`src/rtl/libv_csa_acc_seq.sv`:
```
// libv_csa_acc_seq: multi-beat accumulation sequencer.
// Each accepted beat of K words is folded into a redundant carry/save pair by
// a combinational 3:2 compressor chain (no carry propagation per beat). When
// the beat flagged in_last has been folded in, one carry-propagate add
// resolves the pair, and the W-bit sum is presented with the beat count on a
// valid/ready output. All arithmetic is modulo 2^W.
module libv_csa_acc_seq #(
    parameter int W     = 32,
    parameter int K     = 4,
    parameter int CNT_W = 16
) (
    input  logic                  clk,
    input  logic                  rst,
    input  logic                  in_vld,
    input  logic [K-1:0][W-1:0]   in_x,
    input  logic                  in_last,
    output logic                  in_rdy,
    output logic                  out_vld,
    output logic [W-1:0]          out_sum,
    output logic [CNT_W-1:0]      out_cnt,
    input  logic                  out_rdy,
    output logic                  busy
);

    typedef enum logic [1:0] {
        ST_ACC     = 2'd0,
        ST_RESOLVE = 2'd1,
        ST_OUT     = 2'd2
    } state_t;

    state_t           r_state;
    state_t           w_state_nxt;

    logic [W-1:0]     r_s;
    logic [W-1:0]     r_c;
    logic [CNT_W-1:0] r_cnt;
    logic [W-1:0]     r_out_sum;
    logic [CNT_W-1:0] r_out_cnt;

    logic             w_accept;
    logic             w_resolve;
    logic             w_clear;

    // Save/carry rows after each compressor stage; index 0 is the stored pair.
    logic [W-1:0]     w_s_chain [0:K];
    logic [W-1:0]     w_c_chain [0:K];

    // Majority of three words shifted up one bit; the carry out of bit W-1
    // falls off the top, which is exactly the modulo-2^W behaviour we want.
    function automatic logic [W-1:0] csa_carry(input logic [W-1:0] a,
                                               input logic [W-1:0] b,
                                               input logic [W-1:0] c);
        logic [W-1:0] maj;
        maj = (a & b) | (a & c) | (b & c);
        return maj << 1;
    endfunction

    // Beat counter increment that sticks at all-ones instead of wrapping.
    function automatic logic [CNT_W-1:0] sat_inc(input logic [CNT_W-1:0] v);
        if (&v)
            return v;
        else
            return v + CNT_W'(1);
    endfunction

    assign w_s_chain[0] = r_s;
    assign w_c_chain[0] = r_c;

    for (genvar g = 0; g < K; g++) begin : g_csa
        assign w_s_chain[g+1] = w_s_chain[g] ^ w_c_chain[g] ^ in_x[g];
        assign w_c_chain[g+1] = csa_carry(w_s_chain[g], w_c_chain[g], in_x[g]);
    end

    // State register.
    always_ff @(posedge clk) begin
        if (rst)
            r_state <= ST_ACC;
        else
            r_state <= w_state_nxt;
    end

    // Next-state decode and handshake outputs.
    always_comb begin
        w_state_nxt = r_state;
        in_rdy      = 1'b0;
        out_vld     = 1'b0;
        w_accept    = 1'b0;
        w_resolve   = 1'b0;
        w_clear     = 1'b0;
        case (r_state)
            ST_ACC: begin
                in_rdy = 1'b1;
                if (in_vld) begin
                    w_accept = 1'b1;
                    if (in_last)
                        w_state_nxt = ST_RESOLVE;
                end
            end
            ST_RESOLVE: begin
                w_resolve   = 1'b1;
                w_state_nxt = ST_OUT;
            end
            ST_OUT: begin
                out_vld = 1'b1;
                if (out_rdy) begin
                    w_clear     = 1'b1;
                    w_state_nxt = ST_ACC;
                end
            end
            default: w_state_nxt = ST_ACC;
        endcase
    end

    // Accumulator pair, beat counter and result registers.
    always_ff @(posedge clk) begin
        if (rst) begin
            r_s       <= '0;
            r_c       <= '0;
            r_cnt     <= '0;
            r_out_sum <= '0;
            r_out_cnt <= '0;
        end else begin
            if (w_accept) begin
                r_s   <= w_s_chain[K];
                r_c   <= w_c_chain[K];
                r_cnt <= sat_inc(r_cnt);
            end else if (w_clear) begin
                r_s   <= '0;
                r_c   <= '0;
                r_cnt <= '0;
            end
            if (w_resolve) begin
                r_out_sum <= r_s + r_c;
                r_out_cnt <= r_cnt;
            end
        end
    end

    assign out_sum = r_out_sum;
    assign out_cnt = r_out_cnt;
    assign busy    = (r_state != ST_ACC) || (r_cnt != '0);

endmodule

```
`config.mk`:
```
export PLATFORM = asap7
export DESIGN_NAME = libv_csa_acc_seq
export DESIGN_NICKNAME = d
export VERILOG_FILES = /design/src/rtl/libv_csa_acc_seq.sv
export SDC_FILE = /design/constraint.sdc
export NUM_CORES = 1
export LEC_CHECK = 0
export BUFFER_PORTS_ARGS = -buffer_cell BUFx2_ASAP7_75t_R
export CAP_MARGIN = 10
export CORE_ASPECT_RATIO = 0.8
export CORE_UTILIZATION = 40
export CORNER = TC
export CTS_CLUSTER_DIAMETER = 30
export DETAILED_ROUTE_END_ITERATION = 7
export PLACE_DENSITY_LB_ADDON = 0.05
export SETUP_SLACK_MARGIN = 15.0
export SYNTH_ARGS = -nofsm -noshare
export SYNTH_HDL_FRONTEND = slang
export SYNTH_SLANG_ARGS = --single-unit
export TNS_END_PERCENT = 5
```
`constraint.sdc`:
```
# times in ps, capacitances in fF
create_clock -name clk -period 780 [get_ports clk]
set_clock_uncertainty 10 [all_clocks]
set_input_delay 39 -clock clk [delete_from_list [all_inputs] [get_ports clk]]
set_output_delay 39 -clock clk [all_outputs]
set_load 5 [all_outputs]
```
* Word-level counts from Yosys, hierarchy flattened
Cells that the tools add are included.
** Word-level totals
- Register bits after elaboration :: 129
- Input bits :: 133
- Output and inout bits :: 51
** Operators by class
- $add $sub $neg :: 2
- Equality and inequality tests :: 6
- Muxes and demuxes :: 18
- Bitwise gates (word level) :: 28
- Reductions and logical operators :: 8
** Operators with widths (count)
- 31-bit AND :: 12
- 32-bit bitwise XOR :: 8
- 31-bit OR :: 8
- 32-bit 2-to-1 mux :: 4
- 16-bit 2-to-1 mux :: 3
- 32-bit adder :: 1
- 16-bit by 1-bit adder with 16-bit output, second input constant :: 1
- 16-bit AND reduction :: 1
- 16-bit nonzero test :: 1
- 2-bit inequality test, second input constant :: 4
- 1-bit 2-to-1 mux :: 7
- 2-bit 2-to-1 mux :: 3
- 2-bit case mux with 3 select lines :: 1
- 2-bit nonzero test :: 2
- 3-bit AND reduction :: 1
- 2-bit by 1-bit equality test with 1-bit output, second input constant :: 1
- 2-bit equality test, second input constant :: 1
- 2-bit logical NOT :: 1
- 2-bit AND reduction :: 1
- 1-bit logical OR :: 1

* Logic depth before layout (Yosys ltp)
- Depth in word-level cells :: 13
- Mapped depth :: 13
- Mapped depth without buffers :: 12

* Worst setup path before layout
OpenSTA, ideal clock, no wires.
- Path type :: reg2reg
- Start :: register r_s[30]
- End :: register r_s[31]
- Setup time :: 17.2 ps
- Arrival time :: 437.2 ps
- Setup slack :: 315.5 ps
- Cell stages (with the launch flop) :: 11
- Path buffers :: 0
- Period minus slack after synthesis :: 464.5 ps
- Cell sequence :: DFFHQNx1 INVx1 FAx1 FAx1 FAx1 XNOR2x2 XNOR2x2 XNOR2x2 XNOR2x2 OAI22x1 AND2x2
** On the way
- Longest elaborated chain between the ends :: 10
- Elaborated cells between the ends (all ways) :: 21
- Classes of those cells :: 1 x mux; 20 x bitwise
** RTL lines
- start, declared :: RTL line 34 : logic [W-1:0] r_s;
- start signal, assigned :: RTL line 124 : r_s <= w_s_chain[K];
- 31-bit AND / 32-bit bitwise XOR (equally long branches) :: RTL line 54, 70
- 31-bit OR / 32-bit bitwise XOR (equally long branches) :: RTL line 54, 70
- 31-bit OR, or another cell as far along :: RTL line 54 : maj = (a & b) | (a & c) | (b & c);
- 32-bit bitwise XOR / 31-bit OR (equally long branches) :: RTL line 70, 54
- 32-bit bitwise XOR, or another cell as far along :: RTL line 70 : assign w_s_chain[g+1] = w_s_chain[g] ^ w_c_chain[g] ^ in_x[g];
- 32-bit bitwise XOR / 31-bit OR (equally long branches) (2 in series) :: RTL line 70, 54
- 32-bit bitwise XOR (*) (2 in series) :: RTL line 70
- 32-bit 2-to-1 mux (*) :: RTL line 123 : if (w_accept) begin
Every way passes the cells marked *; elsewhere a longest branch is shown, timed or not.
A chain may end at the register's enable or synchronous reset.

* Final worst setup path
- Start :: register r_c[30]
- End :: register r_s[31]
** On the way
- Longest elaborated chain between the ends :: 10
- Elaborated cells between the ends (all ways) :: 21
- Classes of those cells :: 1 x mux; 20 x bitwise
** RTL lines
- start, declared :: RTL line 35 : logic [W-1:0] r_c;
- start signal, assigned :: RTL line 125 : r_c <= w_c_chain[K];
- 31-bit AND / 32-bit bitwise XOR (equally long branches) :: RTL line 54, 70
- 31-bit OR / 32-bit bitwise XOR (equally long branches) :: RTL line 54, 70
- 31-bit OR, or another cell as far along :: RTL line 54
- 32-bit bitwise XOR / 31-bit OR (equally long branches) :: RTL line 70, 54
- 32-bit bitwise XOR, or another cell as far along :: RTL line 70
- 32-bit bitwise XOR / 31-bit OR (equally long branches) (2 in series) :: RTL line 70, 54
- 32-bit bitwise XOR (*) (2 in series) :: RTL line 70
- 32-bit 2-to-1 mux (*) :: RTL line 123
Marked as above.

==> results.toml <==
[power]
p_seq_share_pct = 19.3
internal-power_mw = 1.13
max-vdd-ir-drop_mv = 4.54
p_switching_mw = 0.626
p_clk_share_pct = 19.6
p_leak_nw = 153
power.total_mw = 1.76
p_per_area_mw_per_mm2 = 9900
combPwrFrac_pct = 61.1
switching_share_pct = 35.7

[outcome]
outcome = "finished clean"

[sta]
fin_setup_tns_ps = 0
fmax_mhz = 2070
final.min_clock_period_ps = 483
hold_viol = 0
finalCritPeriodShare_pct = 62.0
finalSetupViolCount = 0
slew_headroom_pct = 30.3
drv_slew = 0
rsz0062_at_grt = "no"
whs_ps = 1.65
worst_pin_slew_ps = 223
fin_ws_ps = 297

[cells_and_area]
nets = 1621
finalInstanceArea_um2 = 177
fin_util_pct = 46.9
fin_cells = 1538
drive_gt1_share_pct = 43.0
num_antenna_cells = 0
synthToLayoutAreaGrowth_pct = 15.6

[drt]
ant_nets = 0
wire_per_inst_um = 2.06
firstDrtPassIters = 3
drtIter0Drc = 189
drt-total-wl_mm = 3.17
remaining_drc_errors = 0
vias = 10400
vias_per_cell = 6.74

[logic_synthesis]
synth-async-reset-ratio_pct = 0
ys_seq_area_share_pct = 24.5
synthSimpleGateAreaFrac_pct = 15.2
synthTopCellsByArea = "DFFHQNx1, FAx1, XNOR2x2, INVx1, OAI22x1"
synth_commonest_cells = "INVx1, DFFHQNx1, XNOR2x2"
yosys.area_share.adder_pct = 15.4
yosysTopAreaCell = "DFFHQNx1"
synth_top_area_share_pct = 24.5
netlist_area_um2 = 153
synth_comb_area_leader = "compound AO/OA/AOI/OAI gates"
synth_xor_area_share_pct = 13.8
synth_seq_cells = 129
syn_avg_cell_area_um2 = 0.124
yosys_warnings = 1
synth_flop_cell = "DFFHQNx1"
synth.distinct_cells = 40
synth_fp_nets = 1459
synth_compound_area_share_pct = 20.8
synthCells = 1235
synth.most_common_cell = "INVx1"

[setup_path]
worstPathRequired_ps = 832
start_kind = "register"
crit_type = "register to register"
arrival_ps = 536
crit_fanout = 5
worstSetupEndpointType = "register"

[place]
portBuffers = 183
dp_hpwl_mm = 2.45
dpl_cell_area_um2 = 166
gp_congestion = 0.543
place_ws_ps = 291
dpl.cell_count = 1489

[grt]
gr-total-overflow = 0
grt_max_degree = 120
grt_pass1_vias = 10100
grt_pass1_wl_mm = 5.06
track_usage_pct = 8.42

[floorplan]
core_region_area_um2 = 378
die_h_um = 19.5
die_w_um = 23.9
io_pins = 184
initial_core_util_pct = 40.6
dieArea_um2 = 466
num_rows = 64

[clock_tree]
cts_buffer_depth = 2
cts_root_buf = "BUFx8"
clk_latency_ps = 79
path_clk_slew_ps = 13
htreeDepth = 4
cts_buffers = 17
cts_sinks = 129
cts_tree = "done"

[worst_hold_path]
hp-class = "input pin to register"

[flow_run]
cap_violations = 0
## path summary, 6_finish.rpt
path	slack, ps	from	end	cells past startpoint
worst min-delay path	2	rst	r_cnt[14]	2
worst min register to register	56	out_sum[31]	out_sum[31]	2
worst max register to register	297	r_c[30]	r_s[31]	10
worst max-delay path	297	r_c[30]	r_s[31]	10
## cells by family after synthesis
| kind of cell | Yosys count |
|---|---|
| compound gates | 271 |
| buf+inv | 316 |
| fa+ha+maj | 130 |
| xor+xnor | 132 |
| simple gates | 257 |
| flops | 129 |
## timing repair
item	CTS	global route
resized for setup	0	0
hold buffers	15	0
endpoints found under the hold margin	12	0
setup buffers	0	0
## power by group through the flow
stage | registers (mW) | clock network [mW] | logic (mW)
floorplan | 0.318 | 0 | 1.03
global placement | 0.345 | 0 | 1.07
detailed placement | 0.346 | 0 | 1.08
CTS | 0.340 | 0.347 | 1.08
global route | 0.344 | 0.355 | 1.13
finish | 0.339 | 0.344 | 1.07
## per-layer routing
metal	routed length [um]	GRT usage [%]	share of wire [%]
M3	1430	15.5	45
M7	0	0	0
M5	125	2.29	3.9
M4	190	2.45	6.0
M6	0	0	0
M2	1420	21.1	45
## layout by cell type (no fill, tap or decap), types with 3 or more instances in the layout
cell type,count
AND2x2,74
AND3x1,23
AND4x1,6
AND5x1,4
AO21x1,60
AO221x1,4
AO32x1,10
AOI211x1,5
AOI21x1,23
BUFx10,3
BUFx16f,17
BUFx2,199
BUFx24,7
BUFx3,5
DFFHQNx1,129
FAx1,91
INVx1,252
INVx3,3
MAJx2,39
NAND2x1,47
NOR2x1,37
OA211x2,50
OA21x2,43
OAI21x1,14
OAI22x1,51
OR2x2,20
OR3x1,30
OR4x1,8
XNOR2x2,95
XOR2x2,37
## flip-flops by register name (all words and copies together) (netlist names)
signal	count
r_s	32
out_sum	32
r_cnt	16
out_cnt	16
r_state	2
r_c	31
## worst max-delay path, cell delays in order (launching register included)
cell and delay (ps):
DFFHQNx1 71, INVx1 24, FAx1 68, FAx1 80
FAx1 40, XNOR2x2 42, XNOR2x2 27, XNOR2x2 29
XNOR2x2 35, OAI22x1 13, AND2x2 27
## cell type report
type / instances / area [um2]
Sequential cell: 129 / 37.6
Timing Repair Buffer: 206 / 15.8
Inverter: 253 / 11.1
Multi-Input combinational cell: 790 / 100
Fill cell: 1967 / 201
Clock buffer: 28 / 8.73
Clock inverter: 4 / 0.365
Tap cell: 128 / 3.73
(Power assumes the default switching activity.)
